===== src/rtl/cpu_ctrl_pkg.sv =====
// Shared definitions for the LEGv8 pipelined control unit.
// Holds the opcode match patterns (with '?' wildcards for casez), the ALU
// operation codes and the per-stage control bundles with their bubble values.
package cpu_ctrl_pkg;

  // ALU operation codes driven to the EX stage
  localparam logic [2:0] ALUOP_PASSB = 3'b000;
  localparam logic [2:0] ALUOP_SHIFT = 3'b001;
  localparam logic [2:0] ALUOP_ADD   = 3'b010;
  localparam logic [2:0] ALUOP_SUB   = 3'b011;
  localparam logic [2:0] ALUOP_MUL   = 3'b111;

  // Opcode patterns on instr[31:21]; low bits of the shorter encodings are wildcards
  localparam logic [10:0] OP_ADDI = 11'b1001000100?;
  localparam logic [10:0] OP_ADDS = 11'b10101011000;
  localparam logic [10:0] OP_SUBS = 11'b11101011000;
  localparam logic [10:0] OP_MUL  = 11'b10011011000;
  localparam logic [10:0] OP_LSL  = 11'b11010011011;
  localparam logic [10:0] OP_LSR  = 11'b11010011010;
  localparam logic [10:0] OP_LDUR = 11'b11111000010;
  localparam logic [10:0] OP_STUR = 11'b11111000000;
  localparam logic [10:0] OP_CBZ  = 11'b10110100???;
  localparam logic [10:0] OP_BLT  = 11'b01010100???;
  localparam logic [10:0] OP_B    = 11'b000101?????;

  typedef struct packed {
    logic [2:0] aluop;
    logic       alusrc;
    logic       shiftdir;
    logic       flagen;
    logic       brsel;
    logic       branch;
    logic       ubranch;
  } ex_ctrl_t;

  typedef struct packed {
    logic read;
    logic write;
  } mem_ctrl_t;

  typedef struct packed {
    logic regwrite;
    logic memtoreg;
  } wb_ctrl_t;

  localparam ex_ctrl_t  EX_BUBBLE  = '0;
  localparam mem_ctrl_t MEM_BUBBLE = '0;
  localparam wb_ctrl_t  WB_BUBBLE  = '0;

endpackage


===== src/rtl/ctrl_decoder.sv =====
// Pure combinational opcode decoder for the LEGv8 subset.
// Ports:
//   opcode_i    instr[31:21]
//   ex_o        EX-stage control bundle
//   mem_o       MEM-stage control bundle
//   wb_o        WB-stage control bundle
//   reg2loc_o   register-file port 2 select (1 = Rd/Rt, 0 = Rm)
//   uses_rn_o   instruction reads Rn
//   uses_r2_o   instruction reads register-file port 2
//   illegal_o   opcode matches no supported instruction
// Every field not set by a matching instruction stays 0, so an unknown opcode
// yields an all-zero bubble rather than X.
module ctrl_decoder
  import cpu_ctrl_pkg::*;
(
  input  logic [10:0] opcode_i,
  output ex_ctrl_t    ex_o,
  output mem_ctrl_t   mem_o,
  output wb_ctrl_t    wb_o,
  output logic        reg2loc_o,
  output logic        uses_rn_o,
  output logic        uses_r2_o,
  output logic        illegal_o
);

  // Start from a bubble and set only what each instruction needs
  always_comb begin
    ex_o      = EX_BUBBLE;
    mem_o     = MEM_BUBBLE;
    wb_o      = WB_BUBBLE;
    reg2loc_o = 1'b0;
    uses_rn_o = 1'b0;
    uses_r2_o = 1'b0;
    illegal_o = 1'b0;
    casez (opcode_i)
      OP_ADDI: begin
        ex_o.aluop  = ALUOP_ADD;
        ex_o.alusrc = 1'b1;
        wb_o.regwrite = 1'b1;
        uses_rn_o   = 1'b1;
      end
      OP_ADDS, OP_SUBS: begin
        ex_o.aluop  = (opcode_i == OP_SUBS) ? ALUOP_SUB : ALUOP_ADD;
        ex_o.flagen = 1'b1;
        wb_o.regwrite = 1'b1;
        uses_rn_o   = 1'b1;
        uses_r2_o   = 1'b1;
      end
      OP_MUL: begin
        ex_o.aluop  = ALUOP_MUL;
        wb_o.regwrite = 1'b1;
        uses_rn_o   = 1'b1;
        uses_r2_o   = 1'b1;
      end
      // Shift amount comes from the immediate field, hence alusrc
      OP_LSL, OP_LSR: begin
        ex_o.aluop    = ALUOP_SHIFT;
        ex_o.alusrc   = 1'b1;
        ex_o.shiftdir = (opcode_i == OP_LSR);
        wb_o.regwrite = 1'b1;
        uses_rn_o     = 1'b1;
      end
      OP_LDUR: begin
        ex_o.aluop    = ALUOP_ADD;
        ex_o.alusrc   = 1'b1;
        mem_o.read    = 1'b1;
        wb_o.regwrite = 1'b1;
        wb_o.memtoreg = 1'b1;
        uses_rn_o     = 1'b1;
      end
      // Store data (Rt) is read through port 2
      OP_STUR: begin
        ex_o.aluop  = ALUOP_ADD;
        ex_o.alusrc = 1'b1;
        mem_o.write = 1'b1;
        reg2loc_o   = 1'b1;
        uses_rn_o   = 1'b1;
        uses_r2_o   = 1'b1;
      end
      // CBZ passes Rt through the ALU to test it for zero
      OP_CBZ: begin
        ex_o.aluop  = ALUOP_PASSB;
        ex_o.branch = 1'b1;
        reg2loc_o   = 1'b1;
        uses_r2_o   = 1'b1;
      end
      OP_BLT: begin
        ex_o.branch = 1'b1;
        ex_o.brsel  = 1'b1;
      end
      OP_B: begin
        ex_o.ubranch = 1'b1;
      end
      default: illegal_o = 1'b1;
    endcase
  end

endmodule


===== src/rtl/pipelined_control_unit.sv =====
// Decode stage plus EX/MEM/WB control pipeline for the pipelined LEGv8 CPU.
// Ports:
//   clk, reset_n                clock and synchronous active-low reset
//   id_valid, id_opcode         live instruction in ID and its opcode
//   id_rn, id_rm, id_rd         register fields of the ID instruction
//   br_taken                    branch taken in EX; kills the ID instruction
//   stall_ext                   freezes every pipeline register
//   id_reg2loc                  comb register-file port 2 select
//   stall                       comb hold request for PC and IF/ID
//   illegal                     registered pulse for an accepted bad opcode
//   ex_* / mem_* / wb_*         registered per-stage control outputs
module pipelined_control_unit
  import cpu_ctrl_pkg::*;
#(
  parameter int REG_AW   = 5,
  parameter int ALUOP_W  = 3,
  parameter int FLAG_FWD = 1,
  parameter int ZERO_REG = 31
) (
  input  logic               clk,
  input  logic               reset_n,
  input  logic               id_valid,
  input  logic [10:0]        id_opcode,
  input  logic [REG_AW-1:0]  id_rn,
  input  logic [REG_AW-1:0]  id_rm,
  input  logic [REG_AW-1:0]  id_rd,
  input  logic               br_taken,
  input  logic               stall_ext,
  output logic               id_reg2loc,
  output logic               stall,
  output logic               illegal,
  output logic               ex_valid,
  output logic [ALUOP_W-1:0] ex_aluop,
  output logic               ex_alusrc,
  output logic               ex_shiftdir,
  output logic               ex_flagen,
  output logic               ex_brsel,
  output logic               ex_branch,
  output logic               ex_ubranch,
  output logic               mem_valid,
  output logic               mem_read,
  output logic               mem_write,
  output logic               wb_valid,
  output logic               wb_regwrite,
  output logic               wb_memtoreg,
  output logic [REG_AW-1:0]  wb_rd
);

  ex_ctrl_t  dec_ex;
  mem_ctrl_t dec_mem;
  wb_ctrl_t  dec_wb;
  logic      dec_reg2loc, dec_uses_rn, dec_uses_r2, dec_illegal;

  ctrl_decoder u_dec (
    .opcode_i  (id_opcode),
    .ex_o      (dec_ex),
    .mem_o     (dec_mem),
    .wb_o      (dec_wb),
    .reg2loc_o (dec_reg2loc),
    .uses_rn_o (dec_uses_rn),
    .uses_r2_o (dec_uses_r2),
    .illegal_o (dec_illegal)
  );

  // EX stage carries its own MEM/WB groups and rd onward
  logic              ex_valid_q, ex_valid_d;
  ex_ctrl_t          ex_ctrl_q, ex_ctrl_d;
  mem_ctrl_t         ex_mem_q, ex_mem_d;
  wb_ctrl_t          ex_wb_q, ex_wb_d;
  logic [REG_AW-1:0] ex_rd_q, ex_rd_d;

  logic              mem_valid_q;
  mem_ctrl_t         mem_ctrl_q;
  wb_ctrl_t          mem_wb_q;
  logic [REG_AW-1:0] mem_rd_q;

  logic              wb_valid_q;
  wb_ctrl_t          wb_ctrl_q;
  logic [REG_AW-1:0] wb_rd_q;

  logic              illegal_q, illegal_d;

  logic [REG_AW-1:0] r2_idx;
  logic              load_in_ex, load_hazard, flag_hazard, hazard, accept;

  // A load in EX cannot forward to ID; XZR writes are discarded so never conflict.
  // The flag hazard only exists when BLT cannot see flags produced in EX.
  always_comb begin
    r2_idx      = dec_reg2loc ? id_rd : id_rm;
    load_in_ex  = ex_valid_q & ex_mem_q.read & (ex_rd_q != REG_AW'(ZERO_REG));
    load_hazard = id_valid & load_in_ex &
                  ((dec_uses_rn & (id_rn == ex_rd_q)) |
                   (dec_uses_r2 & (r2_idx == ex_rd_q)));
    flag_hazard = (FLAG_FWD == 0) & id_valid & dec_ex.brsel &
                  ex_valid_q & ex_ctrl_q.flagen;
    hazard      = load_hazard | flag_hazard;
    accept      = id_valid & ~dec_illegal & ~br_taken & ~hazard;
    ex_valid_d  = accept;
    ex_ctrl_d   = accept ? dec_ex  : EX_BUBBLE;
    ex_mem_d    = accept ? dec_mem : MEM_BUBBLE;
    ex_wb_d     = accept ? dec_wb  : WB_BUBBLE;
    ex_rd_d     = accept ? id_rd   : '0;
    illegal_d   = id_valid & dec_illegal & ~br_taken;
  end

  // Stage registers: reset clears everything, stall_ext freezes the pipe
  always_ff @(posedge clk) begin
    if (!reset_n) begin
      ex_valid_q  <= 1'b0;
      ex_ctrl_q   <= EX_BUBBLE;
      ex_mem_q    <= MEM_BUBBLE;
      ex_wb_q     <= WB_BUBBLE;
      ex_rd_q     <= '0;
      mem_valid_q <= 1'b0;
      mem_ctrl_q  <= MEM_BUBBLE;
      mem_wb_q    <= WB_BUBBLE;
      mem_rd_q    <= '0;
      wb_valid_q  <= 1'b0;
      wb_ctrl_q   <= WB_BUBBLE;
      wb_rd_q     <= '0;
      illegal_q   <= 1'b0;
    end else if (stall_ext) begin
      illegal_q   <= 1'b0;
    end else begin
      ex_valid_q  <= ex_valid_d;
      ex_ctrl_q   <= ex_ctrl_d;
      ex_mem_q    <= ex_mem_d;
      ex_wb_q     <= ex_wb_d;
      ex_rd_q     <= ex_rd_d;
      mem_valid_q <= ex_valid_q;
      mem_ctrl_q  <= ex_mem_q;
      mem_wb_q    <= ex_wb_q;
      mem_rd_q    <= ex_rd_q;
      wb_valid_q  <= mem_valid_q;
      wb_ctrl_q   <= mem_wb_q;
      wb_rd_q     <= mem_rd_q;
      illegal_q   <= illegal_d;
    end
  end

  assign id_reg2loc  = dec_reg2loc;
  assign stall       = hazard & ~br_taken & ~stall_ext;
  assign illegal     = illegal_q;
  assign ex_valid    = ex_valid_q;
  assign ex_aluop    = ALUOP_W'(ex_ctrl_q.aluop);
  assign ex_alusrc   = ex_ctrl_q.alusrc;
  assign ex_shiftdir = ex_ctrl_q.shiftdir;
  assign ex_flagen   = ex_ctrl_q.flagen;
  assign ex_brsel    = ex_ctrl_q.brsel;
  assign ex_branch   = ex_ctrl_q.branch;
  assign ex_ubranch  = ex_ctrl_q.ubranch;
  assign mem_valid   = mem_valid_q;
  assign mem_read    = mem_ctrl_q.read;
  assign mem_write   = mem_ctrl_q.write;
  assign wb_valid    = wb_valid_q;
  assign wb_regwrite = wb_ctrl_q.regwrite;
  assign wb_memtoreg = wb_ctrl_q.memtoreg;
  assign wb_rd       = wb_rd_q;

endmodule

===== config.mk =====
export PLATFORM = asap7
export DESIGN_NAME = pipelined_control_unit
export DESIGN_NICKNAME = d
export VERILOG_FILES = /design/src/rtl/cpu_ctrl_pkg.sv /design/src/rtl/ctrl_decoder.sv /design/src/rtl/pipelined_control_unit.sv
export SDC_FILE = /design/constraint.sdc
export NUM_CORES = 1
export LEC_CHECK = 0
export BUFFER_PORTS_ARGS = -buffer_cell BUFx2_ASAP7_75t_R
export CAP_MARGIN = 20
export CORE_UTILIZATION = 29
export CORNER = WC
export DETAILED_ROUTE_END_ITERATION = 8
export PLACE_DENSITY = 0.54
export SLEW_MARGIN = 20
export SYNTH_ARGS = -nofsm -noshare
export SYNTH_HDL_FRONTEND = slang
export SYNTH_SLANG_ARGS = --single-unit
export TNS_END_PERCENT = 100

===== constraint.sdc =====
# times in ps, capacitances in fF
create_clock -name clk -period 685 [get_ports clk]
set_clock_uncertainty 5 [all_clocks]
set_input_delay 102.75 -clock clk [delete_from_list [all_inputs] [get_ports clk]]
set_output_delay 102.75 -clock clk [all_outputs]
set_load 0.5 [all_outputs]

==> results of run 1 <==
critical path, stage by stage:
cell and delay [ps]:
BUFx2_ASAP7_75t_R 25, INVx2_ASAP7_75t_R 19, OR5x1_ASAP7_75t_R 76, OR3x2_ASAP7_75t_R 85, BUFx6f_ASAP7_75t_R 41, NAND2x2_ASAP7_75t_R 14, AO21x1_ASAP7_75t_R 34, AND2x2_ASAP7_75t_R 31
AND5x1_ASAP7_75t_R 59, OA211x2_ASAP7_75t_R 41, BUFx2_ASAP7_75t_R 27
how the worst max path moves through the flow:
stage            startpoint  endpoint  slack (ps)  cells after the start
3_3_place_gp   id_opcode[5]     stall           9                     11
4_1_cts        id_opcode[5]     stall           4                     11
6_report       id_opcode[7]     stall          20                     11
5_1_grt        id_opcode[7]     stall           4                     11
2_1_floorplan  id_opcode[5]     stall          49                     10
3_5_place_dp   id_opcode[5]     stall           4                     11
area by class of cell:
type,count,area share (%)
multi-input combinational,154,43.0
inverter,53,6.25
clock buffer,6,2.14
sequential,36,28.0
timing repair buffer,72,14.2
clock inverter,2,0.505
tap,76,5.91
sequential cells by signal, summed over array words and instances (netlist names), 2 cells and up:
name / cells
ex_rd_q: 5
mem_rd_q: 5
wb_rd: 5
ex_aluop: 3
ex_mem_q: 2
cells by family (layout without fill, tap and decap cells):
logic type             count (synthesis)  in the layout  synth area share (%)
flip-flops                            36             36                  33.1
buffers and inverters                 89            133                  16.3
XOR/XNOR                               5              5                  2.53
AND/OR/NAND/NOR                       93             94                  28.1
AO/OA/AOI/OAI                         55             55                  20.0
power breakdown:
| group | leakage (nW) | switching [mW] | internal [mW] |
|---|---|---|---|
| Sequential | 94.3 | 0.000818 | 0.0500 |
| Combinational | 353 | 0.00687 | 0.00703 |
| Clock | 17.8 | 0.0186 | 0.0188 |
layer usage:
layer  wire, um  GRT usage [%]  share of wire (%)
M2          277           12.4                 42
M5           35           2.03                5.3
M4           64           1.94                9.6
M7            0              0                  0
M6            0              0                  0
M3          287           9.05                 43
synthesized netlist by cell type, types with 5 or more instances:
master                count  area [um2]
AND3x1_ASAP7_75t_R        8       0.700
OA211x2_ASAP7_75t_R      20        2.33
AO22x1_ASAP7_75t_R        5       0.656
OR4x1_ASAP7_75t_R         7       0.714
XOR2x2_ASAP7_75t_R        5       0.802
AND4x1_ASAP7_75t_R       15        1.53
INVx1_ASAP7_75t_R        51        2.23
DFFHQNx1_ASAP7_75t_R     36        10.5
OA21x2_ASAP7_75t_R        6       0.612
AO21x1_ASAP7_75t_R        7       0.612
NAND2x1_ASAP7_75t_R      24        2.10
BUFx2_ASAP7_75t_R        32        2.33
AND2x2_ASAP7_75t_R       11       0.962
OR2x2_ASAP7_75t_R         5       0.437
AO32x1_ASAP7_75t_R        7       0.816
OR3x1_ASAP7_75t_R         7       0.612
per-stage QoR:
step / std cells / setup WS (ps)
3_5_place_dp: 385 / 3.83
6_report: 399 / 19.6
5_1_grt: 399 / 3.96
2_1_floorplan: 278 / 49.0
4_1_cts: 393 / 3.50
3_3_place_gp: 385 / 9.39
timing repair:
action	CTS	global route
setup buffers	0	5
endpoints found under the setup margin	0	1
endpoints found under the hold margin	0	0
==> results_tabular.tex, run 1 <==
\begin{tabular}{lr}
\hline
Metric & Value \\
\hline
\multicolumn{2}{l}{\textbf{Run status}} \\
Run status & completed \\
\multicolumn{2}{l}{\textbf{Clocking}} \\
Clock latency at the later pin of the worst-skew pair & 82 ps \\
Maximum root-to-sink buffer count & 2 \\
Cell at the root of the clock tree & BUFx2\_ASAP7\_75t\_R \\
Num CTS Buffers & 5 \\
CTS tree & built \\
Hold buffer count at cts & 0 \\
Maximum level of the CTS H-tree & 2 \\
Resize count post-CTS & 0 \\
Total clock sinks & 36 \\
Clock Pin Slew Worst Setup and Hold Paths & 56 ps \\
\multicolumn{2}{l}{\textbf{Final layout}} \\
Sequential cell area & roughly 10 um2 \\
Final design instance area without fill & roughly 38 um2 \\
Core Util, Final & 35.1\% \\
Most common cell after layout, fill and taps aside & BUFx2\_ASAP7\_75t\_R \\
Share of final-layout standard cells stronger than drive strength 1 & between 40 and 50\% \\
Net count of the finished layout & 353 \\
Commonest cells after routing, fill and taps aside & BUFx2\_ASAP7\_75t\_R, INVx1\_ASAP7\_75t\_R, DFFHQNx1\_ASAP7\_75t\_R \\
Final-layout fill cell count & 568 \\
Area growth from synthesis to final layout & 18.3\% \\
Footprint of the multi-input gates & 16.2 um2 \\
Antenna diode count & 0 \\
\multicolumn{2}{l}{\textbf{Timing}} \\
Total count of hold-check failures in the final report & 0 \\
Setup violators final & 0 \\
Max\_slew headroom & 34.1\% \\
Max-slew violation total from the final report & 0 \\
Setup repair after global routing missed its margin & no \\
Total negative slack & 0 ps \\
Pin slew with the least headroom to its limit & about 210 ps \\
Hold Worst Slack & between 30 and 40 ps \\
Peak Freq & $\sim$1500 MHz \\
Post-layout minimum cycle time & 665 ps \\
Fraction of the cycle the final worst path needs & around 97\% \\
\multicolumn{2}{l}{\textbf{Synthesis}} \\
Seq/Total Area, Yosys & 33.1\% \\
Average footprint of a synthesized cell & roughly 0.11 um2 \\
Net count after synthesis & slightly above 300 \\
Cell count after synthesis & between 200 and 300 \\
Post-synthesis cell area & about 32 um2 \\
Total of warnings raised by yosys & 1 \\
Async set-or-reset flop fraction in the synthesized netlist & 0\% \\
Post-synth top flop & DFFHQNx1\_ASAP7\_75t\_R \\
Number of synthesized register bits & 36 \\
Post-synthesis cell type count & 31 \\
\multicolumn{2}{l}{\textbf{Critical path}} \\
Slack of the worst reg-to-reg path & $\sim$160 ps \\
Highest fanout seen on the critical path & 12 \\
Critical R2R Launch & ex\_rd\_q[4] \\
Critical path startpoint category & input port \\
Endpoint class of the critical path & output pin \\
Worst Setup Path Type & in -> out \\
Destination of the worst register-to-register timing path & ex\_alusrc \\
Required time of the worst setup path & 577 ps \\
Cell depth of the worst flop-to-flop path & 7 \\
Endpoint arrival time on the critical path & 558 ps \\
\multicolumn{2}{l}{\textbf{Route}} \\
Post-detailed-route via-to-cell ratio & 6.18 \\
Routed WL & 665 um \\
Wire length per cell & 1.67 um \\
Total vias in the final route & 2466 \\
First-pass detailed-route iteration total & 3 \\
DRC violation count after routing & 0 \\
Number of violations reported at the end of detailed-routing iteration 0 & 49 \\
Antenna viol nets, final & 0 \\
\multicolumn{2}{l}{\textbf{Min path}} \\
Cells on Worst Hold Path & 2 \\
Hold endpoint & illegal \\
Worst min-delay path category & in -> reg \\
Hold Startpoint & id\_valid \\
\multicolumn{2}{l}{\textbf{Placement}} \\
Number of port buffers & 54 \\
Final estimated routing congestion in global placement & slightly above 0.5 \\
Placement-stage cell area & roughly 36 um2 \\
HPWL Detailed & 508 um \\
\multicolumn{2}{l}{\textbf{Power}} \\
Total Power & slightly above 0.1 mW \\
Pwr per Cell Area & 2730 mW/mm2 \\
Maximum resistive drop on vdd & a little under 2 mV \\
Pleak & between 400 and 500 nW \\
\multicolumn{2}{l}{\textbf{Floorplanning}} \\
Placeable core region & 107 um2 \\
Number of top-level pins & 55 \\
Starting density of the core & 29.7\% \\
Die extent in x & 12.5 um \\
Number of rows in the core area & 38 \\
Vertical die dimension & 12.5 um \\
Die Outline Area & 155 um2 \\
\multicolumn{2}{l}{\textbf{Job}} \\
MaxCap Viol Count & 0 \\
\multicolumn{2}{l}{\textbf{GRT}} \\
Largest net degree at the start of global routing & 36 \\
GRT Residual Overflow & 0 \\
Global-route wire length before repair & roughly 1000 um \\
All-Layer GR Usage & under 10\% \\
Number of global-route vias before repair & 2217 \\
\hline
\end{tabular}
(Power assumes the default switching activity.)
==> run 2, diff against run 1 <==
- CAP_MARGIN: 20 -> default
- MAX_ROUTING_LAYER: default -> M5
==> run 2 against run 1 <==
Net effect:
- clock power fell by 9.7%
- final cell count did not move
- register-to-register slack lost 2 ps
- largest power group unchanged
- fmax is 0.19% higher
- cell area decreased by 0.31%
- via count shrank 2.1%
- sequential power about the same
- critical path depth is the same
==> results_tabular.tex, run 2 (synthesis results as in run 1) <==
\begin{tabular}{lr}
\hline
Metric & Value \\
\hline
\multicolumn{2}{l}{\textbf{Critical path}} \\
Cell chain of the critical path & BUFx2 -> INVx2 -> OR5x1 -> OR3x2 -> BUFx2 -> AOI21x1 -> OAI21x1 -> AND2x2 -> AND5x1 -> OA211x2 -> BUFx2 \\
Stage delay of the slowest cell on the critical path & 85 ps (about the same) \\
Cell family with the largest share of critical-path delay & simple AND/OR/NAND/NOR gates \\
Library cell contributing the largest single delay on the critical path & OR3x2\_ASAP7\_75t\_R \\
Endpoint class of the critical path & output pin \\
Endpoint arrival time on the critical path & 556 ps (about the same) \\
Total buffers and inverters traversed by the critical path & 4 (unchanged) \\
WP depth & 11 (unchanged) \\
Highest fanout seen on the critical path & 12 (unchanged) \\
Cell depth of the worst flop-to-flop path & 7 (unchanged) \\
Worst Setup Path Type & in -> out \\
Critical path startpoint category & input port \\
Worst path most repeated cell & BUFx2\_ASAP7\_75t\_R \\
Required time of the worst setup path & 577 ps (about the same) \\
\multicolumn{2}{l}{\textbf{Final layout}} \\
Most common cell after layout, fill and taps aside & BUFx2\_ASAP7\_75t\_R \\
Commonest cells after routing, fill and taps aside & BUFx2\_ASAP7\_75t\_R, INVx1\_ASAP7\_75t\_R, DFFHQNx1\_ASAP7\_75t\_R \\
Antenna diode count & 0 (unchanged) \\
Share of final-layout standard cells stronger than drive strength 1 & 40.9\% (unchanged) \\
Net count of the finished layout & 353 (unchanged) \\
Area growth from synthesis to final layout & 17.9\% \\
Final-layout fill cell count & 578 (+1.8\%) \\
\multicolumn{2}{l}{\textbf{Timing}} \\
Setup violators final & 0 (unchanged) \\
Final worst setup slack & 20.9 ps (+1.29 ps) \\
Fraction of the cycle the final worst path needs & 96.9\% (-0.19 points) \\
Pin slew with the least headroom to its limit & 213 ps (+2.15 ps) \\
Total negative slack & 0 ps (unchanged) \\
Total count of hold-check failures in the final report & 0 (unchanged) \\
Post-layout minimum cycle time & 664 ps (-1.29 ps) \\
Max\_slew headroom & 33.4\% (-0.67 points) \\
Setup repair after global routing missed its margin & no \\
Peak Freq & 1510 MHz (+0.19\%) \\
Max-slew violation total from the final report & 0 (unchanged) \\
\multicolumn{2}{l}{\textbf{Route}} \\
DRC violation count after routing & 0 (unchanged) \\
M3 wirelength from detailed routing & 277 um (-3.5\%) \\
Number of violations reported at the end of detailed-routing iteration 0 & 79 (+61\%) \\
Antenna viol nets, final & 0 (unchanged) \\
M4 wire len & 58 um (-9.4\%) \\
First-pass detailed-route iteration total & 3 (unchanged) \\
Total vias in the final route & 2415 (-2.1\%) \\
Wire length per cell & 1.67 um (unchanged) \\
Post-detailed-route via-to-cell ratio & 6.05 (-2.1\%) \\
Routed WL & 665 um (unchanged) \\
Routed length on M2 & 289 um (+4.3\%) \\
\multicolumn{2}{l}{\textbf{GRT}} \\
GRT Residual Overflow & 0 (unchanged) \\
Largest net degree at the start of global routing & 36 (unchanged) \\
Global-route wire length before repair & 1040 um (+2.2\%) \\
All-Layer GR Usage & 6.84\% (+1.7 points) \\
Number of global-route vias before repair & 2255 (+1.7\%) \\
\multicolumn{2}{l}{\textbf{Clocking}} \\
Total clock sinks & 36 (unchanged) \\
Hold buffer count at cts & 0 (unchanged) \\
Resize count post-CTS & 0 (unchanged) \\
Maximum level of the CTS H-tree & 2 (unchanged) \\
Maximum root-to-sink buffer count & 2 (unchanged) \\
Cell at the root of the clock tree & BUFx2\_ASAP7\_75t\_R \\
Post-CTS setup repair buffer count & 0 (unchanged) \\
Clock Pin Slew Worst Setup and Hold Paths & 53 ps (-3 ps) \\
Num CTS Buffers & 5 (unchanged) \\
Clock latency at the later pin of the worst-skew pair & 80 ps (about the same) \\
CTS tree & built \\
\multicolumn{2}{l}{\textbf{Floorplanning}} \\
Number of top-level pins & 55 (unchanged) \\
Vertical die dimension & 12.5 um (unchanged) \\
Number of rows in the core area & 38 (unchanged) \\
Die Outline Area & 155 um2 (unchanged) \\
Starting density of the core & 29.7\% (unchanged) \\
Placeable core region & 107 um2 (unchanged) \\
Die extent in x & 12.5 um (unchanged) \\
\multicolumn{2}{l}{\textbf{Power}} \\
Pleak & 462 nW (-0.61\%) \\
Pwr per Cell Area & 2640 mW/mm2 (-3.2\%) \\
Maximum resistive drop on vdd & 1.32 mV (-32\%) \\
\multicolumn{2}{l}{\textbf{Placement}} \\
Number of port buffers & 54 (unchanged) \\
Place WS & 3.31 ps (-0.515 ps) \\
Final estimated routing congestion in global placement & 0.536 (+3.6\%) \\
HPWL Detailed & 512 um (+0.87\%) \\
\multicolumn{2}{l}{\textbf{Min path}} \\
Cells on Worst Hold Path & 2 (unchanged) \\
Worst min-delay path category & in -> reg \\
\multicolumn{2}{l}{\textbf{Run status}} \\
Run status & completed \\
\multicolumn{2}{l}{\textbf{Job}} \\
MaxCap Viol Count & 0 (unchanged) \\
\hline
\end{tabular}
==> run 2: area by class of cell <==
class / instances / area, um2 / share of cell area (%)
Sequential cell: 36 / 10.5 / 28.1
Multi-Input combinational cell: 154 / 16.2 / 43.2
Inverter: 53 / 2.35 / 6.27
Clock inverter: 1 / 0.102 / 0.273
Tap cell: 76 / 2.22 / 5.92
Timing Repair Buffer: 72 / 5.32 / 14.2
Clock buffer: 7 / 0.773 / 2.07
==> run 2: metrics by stage <==
step	hold WS, ps	area (um2)	cells	power [mW]	utilization (%)
finish	40.3	37.4	399	0.0989	35.0
global route	35.4	37.4	399	0.102	35.0
CTS	38.4	36.9	393	0.0997	34.5
detailed placement	73.3	36.0	385	0.0672	33.7
global placement	71.8	36.0	385	0.0671	33.7
floorplan	69.4	31.7	278	0.0630	-
==> run 2: power by group <==
part	switching (mW)	leakage, nW	internal [mW]	total (mW)
Clock	0.0175	15.0	0.0162	0.0337
Combinational	0.00687	353	0.00703	0.0143
Sequential	0.000834	94.3	0.0499	0.0509
==> run 2: per-layer routing <==
metal,vias to the layer above,GRT usage (%),share of wire [%]
M3,138,8.95,42
M7,-,-,0
M1,1019,-,-
M2,1224,13.1,43
M4,34,1.62,8.7
M6,0,-,0
M5,0,2.30,6.0
==> run 2: path summary, 6_finish.rpt <==
kind	startpoint	endpoint	slack, ps
worst min register to register	ex_mem_q[1]	ex_mem_q[1]	72
worst max-delay path	id_opcode[7]	stall	21
worst min-delay path	id_valid	illegal	40
worst max register to register	ex_rd_q[4]	ex_alusrc	158
==> run 3, diff against run 2 <==
- CELL_PAD_IN_SITES_DETAIL_PLACEMENT: default -> 1
- CELL_PAD_IN_SITES_GLOBAL_PLACEMENT: default -> 1
- PLACE_DENSITY: 0.54 -> 0.65
==> run 3 against run 2 <==
Net effect:
- first-iteration DRC count down 29%
- hold slack worse by 2.1 ps
- fmax down 0.98%
- combinational power about the same
- critical path type unchanged
- critical endpoint unchanged
- largest power group unchanged
==> results_tabular.tex, run 3 (synthesis results as in run 1) <==
\begin{tabular}{lr}
\hline
Metric & Value \\
\hline
\multicolumn{2}{l}{\textbf{Route}} \\
Wire length per cell & 1.72 um (+3.3\%) \\
Number of violations reported at the end of detailed-routing iteration 0 & 56 (-29\%) \\
First-pass detailed-route iteration total & 3 (unchanged) \\
Routed WL & 682 um (+2.6\%) \\
Antenna viol nets, final & 0 (unchanged) \\
Post-detailed-route via-to-cell ratio & 6.14 (+1.5\%) \\
Total vias in the final route & 2433 (+0.75\%) \\
DRC violation count after routing & 0 (unchanged) \\
\multicolumn{2}{l}{\textbf{Timing}} \\
Total negative slack & 0 ps (unchanged) \\
Max\_slew headroom & 30.1\% (-3.3 points) \\
Post-layout minimum cycle time & 671 ps (+6.57 ps) \\
Fraction of the cycle the final worst path needs & 97.9\% (+0.96 points) \\
Peak Freq & 1490 MHz (-0.98\%) \\
Setup violators final & 0 (unchanged) \\
Max-slew violation total from the final report & 0 (unchanged) \\
Setup repair after global routing missed its margin & no \\
Hold Worst Slack & 38.2 ps (-2.07 ps) \\
Total count of hold-check failures in the final report & 0 (unchanged) \\
Pin slew with the least headroom to its limit & 224 ps (+10.6 ps) \\
\multicolumn{2}{l}{\textbf{Final layout}} \\
Footprint of the multi-input gates & 16.1 um2 (-0.63\%) \\
Net count of the finished layout & 350 (-0.85\%) \\
Share of final-layout standard cells stronger than drive strength 1 & 40.6\% (-0.24 points) \\
Final-layout fill cell count & 709 (+23\%) \\
Most common cell after layout, fill and taps aside & BUFx2\_ASAP7\_75t\_R \\
Area growth from synthesis to final layout & 16.3\% \\
Antenna diode count & 0 (unchanged) \\
Sequential cell area & 10.5 um2 (unchanged) \\
Commonest cells after routing, fill and taps aside & BUFx2\_ASAP7\_75t\_R, INVx1\_ASAP7\_75t\_R, DFFHQNx1\_ASAP7\_75t\_R \\
\multicolumn{2}{l}{\textbf{Floorplanning}} \\
Number of top-level pins & 55 (unchanged) \\
Starting density of the core & 29.7\% (unchanged) \\
Vertical die dimension & 12.5 um (unchanged) \\
Placeable core region & 107 um2 (unchanged) \\
Die Outline Area & 155 um2 (unchanged) \\
Die extent in x & 12.5 um (unchanged) \\
Number of rows in the core area & 38 (unchanged) \\
\multicolumn{2}{l}{\textbf{Job}} \\
MaxCap Viol Count & 0 (unchanged) \\
\multicolumn{2}{l}{\textbf{Critical path}} \\
Stage delay of the slowest cell on the critical path & 89 ps (+4 ps) \\
Cell chain of the critical path & BUFx2 -> INVx2 -> OR5x1 -> OR3x2 -> BUFx2 -> AOI21x1 -> OAI21x1 -> AND2x2 -> AND5x1 -> OA211x2 -> BUFx2 \\
Critical path startpoint category & input port \\
Required time of the worst setup path & 577 ps (about the same) \\
Library cell contributing the largest single delay on the critical path & OR3x2\_ASAP7\_75t\_R \\
Worst Setup Path Type & in -> out \\
Endpoint arrival time on the critical path & 563 ps (+7 ps) \\
Total buffers and inverters traversed by the critical path & 4 (unchanged) \\
Highest fanout seen on the critical path & 12 (unchanged) \\
Worst path most repeated cell & BUFx2\_ASAP7\_75t\_R \\
Cell family with the largest share of critical-path delay & simple AND/OR/NAND/NOR gates \\
Endpoint class of the critical path & output pin \\
\multicolumn{2}{l}{\textbf{Clocking}} \\
Num CTS Buffers & 5 (unchanged) \\
Total clock sinks & 36 (unchanged) \\
Maximum level of the CTS H-tree & 2 (unchanged) \\
Maximum root-to-sink buffer count & 2 (unchanged) \\
Resize count post-CTS & 0 (unchanged) \\
Clock latency at the later pin of the worst-skew pair & 79 ps (about the same) \\
Cell at the root of the clock tree & BUFx2\_ASAP7\_75t\_R \\
CTS tree & built \\
Clock Pin Slew Worst Setup and Hold Paths & 58 ps (+5 ps) \\
\multicolumn{2}{l}{\textbf{GRT}} \\
Number of global-route vias before repair & 2335 (+3.5\%) \\
Largest net degree at the start of global routing & 37 (+2.8\%) \\
Global-route wire length before repair & 1080 um (+3.8\%) \\
GRT Residual Overflow & 0 (unchanged) \\
All-Layer GR Usage & 7.04\% (+0.20 points) \\
\multicolumn{2}{l}{\textbf{Placement}} \\
HPWL Detailed & 545 um (+6.4\%) \\
Final estimated routing congestion in global placement & 0.534 (-0.34\%) \\
Number of port buffers & 54 (unchanged) \\
\multicolumn{2}{l}{\textbf{Run status}} \\
Run status & completed \\
\multicolumn{2}{l}{\textbf{Min path}} \\
Worst min-delay path category & in -> reg \\
\multicolumn{2}{l}{\textbf{Power}} \\
Pleak & 451 nW (-2.5\%) \\
Pwr per Cell Area & 2440 mW/mm2 (-7.6\%) \\
Maximum resistive drop on vdd & 0.840 mV (-36\%) \\
\hline
\end{tabular}
[run 3: per-layer routing]
metal	global-route usage (%)	wire length (um)	vias up
M7	-	0	-
M6	-	0	0
M5	1.84	35	0
M4	1.73	41	32
M3	10.1	299	97
M2	12.9	306	1294
M1	-	-	1010
[run 3: final timing paths]
| kind | endpoint | slack, ps | cells after the start | from |
|---|---|---|---|---|
| worst max-delay path | stall | 14 | 11 | id_opcode[7] |
| worst min-delay path | illegal | 38 | 2 | id_valid |
| worst max register to register | ex_alusrc | 159 | 7 | ex_rd_q[4] |
| worst min register to register | ex_mem_q[1] | 73 | 1 | ex_mem_q[1] |
[run 3: stage by stage]
step	worst slack [ps]	instances	util [%]	total power [mW]	instance area, um2
CTS	4.63	392	34.1	0.0907	36.5
finish	14.4	396	34.5	0.0900	36.9
global placement	7.42	384	33.6	0.0672	35.9
detailed placement	0.0495	384	33.6	0.0674	35.9
global route	2.45	396	34.5	0.0932	36.9
floorplan	49.0	278	-	0.0630	31.7
[run 3: worst reg2reg max path, stage by stage (launching register included)]
cell                  delay (ps)
DFFHQNx1_ASAP7_75t_R         118
OR5x1_ASAP7_75t_R             84
AND4x1_ASAP7_75t_R            39
OA211x2_ASAP7_75t_R           57
OR5x1_ASAP7_75t_R             84
AOI21x1_ASAP7_75t_R           29
BUFx2_ASAP7_75t_R             48
AO22x1_ASAP7_75t_R            41
[run 3: layout make-up]
| class | count | area share (%) |
|---|---|---|
| Clock buffer | 5 | 0.988 |
| Clock inverter | 3 | 0.593 |
| Multi-Input combinational cell | 153 | 43.5 |
| Sequential cell | 36 | 28.5 |
| Tap cell | 76 | 6.01 |
| Inverter | 53 | 6.36 |
| Timing Repair Buffer | 70 | 14.1 |
[run 3: repair_timing]
item                       in CTS  in global routing
setup buffers                   0                  4
pin swaps                       1                  1
setup endpoints to repair       1                  1
gates cloned                    0                  0
hold buffers                    0                  0
[run 3: power breakdown]
part / total, mW / switching (mW) / leakage (nW) / internal, mW
registers: 0.0509 / 0.000825 / 94.3 / 0.0499
logic: 0.0143 / 0.00687 / 349 / 0.00710
clock network: 0.0249 / 0.0175 / 7.90 / 0.00740
total: 0.0900 / 0.0251 / 451 / 0.0645
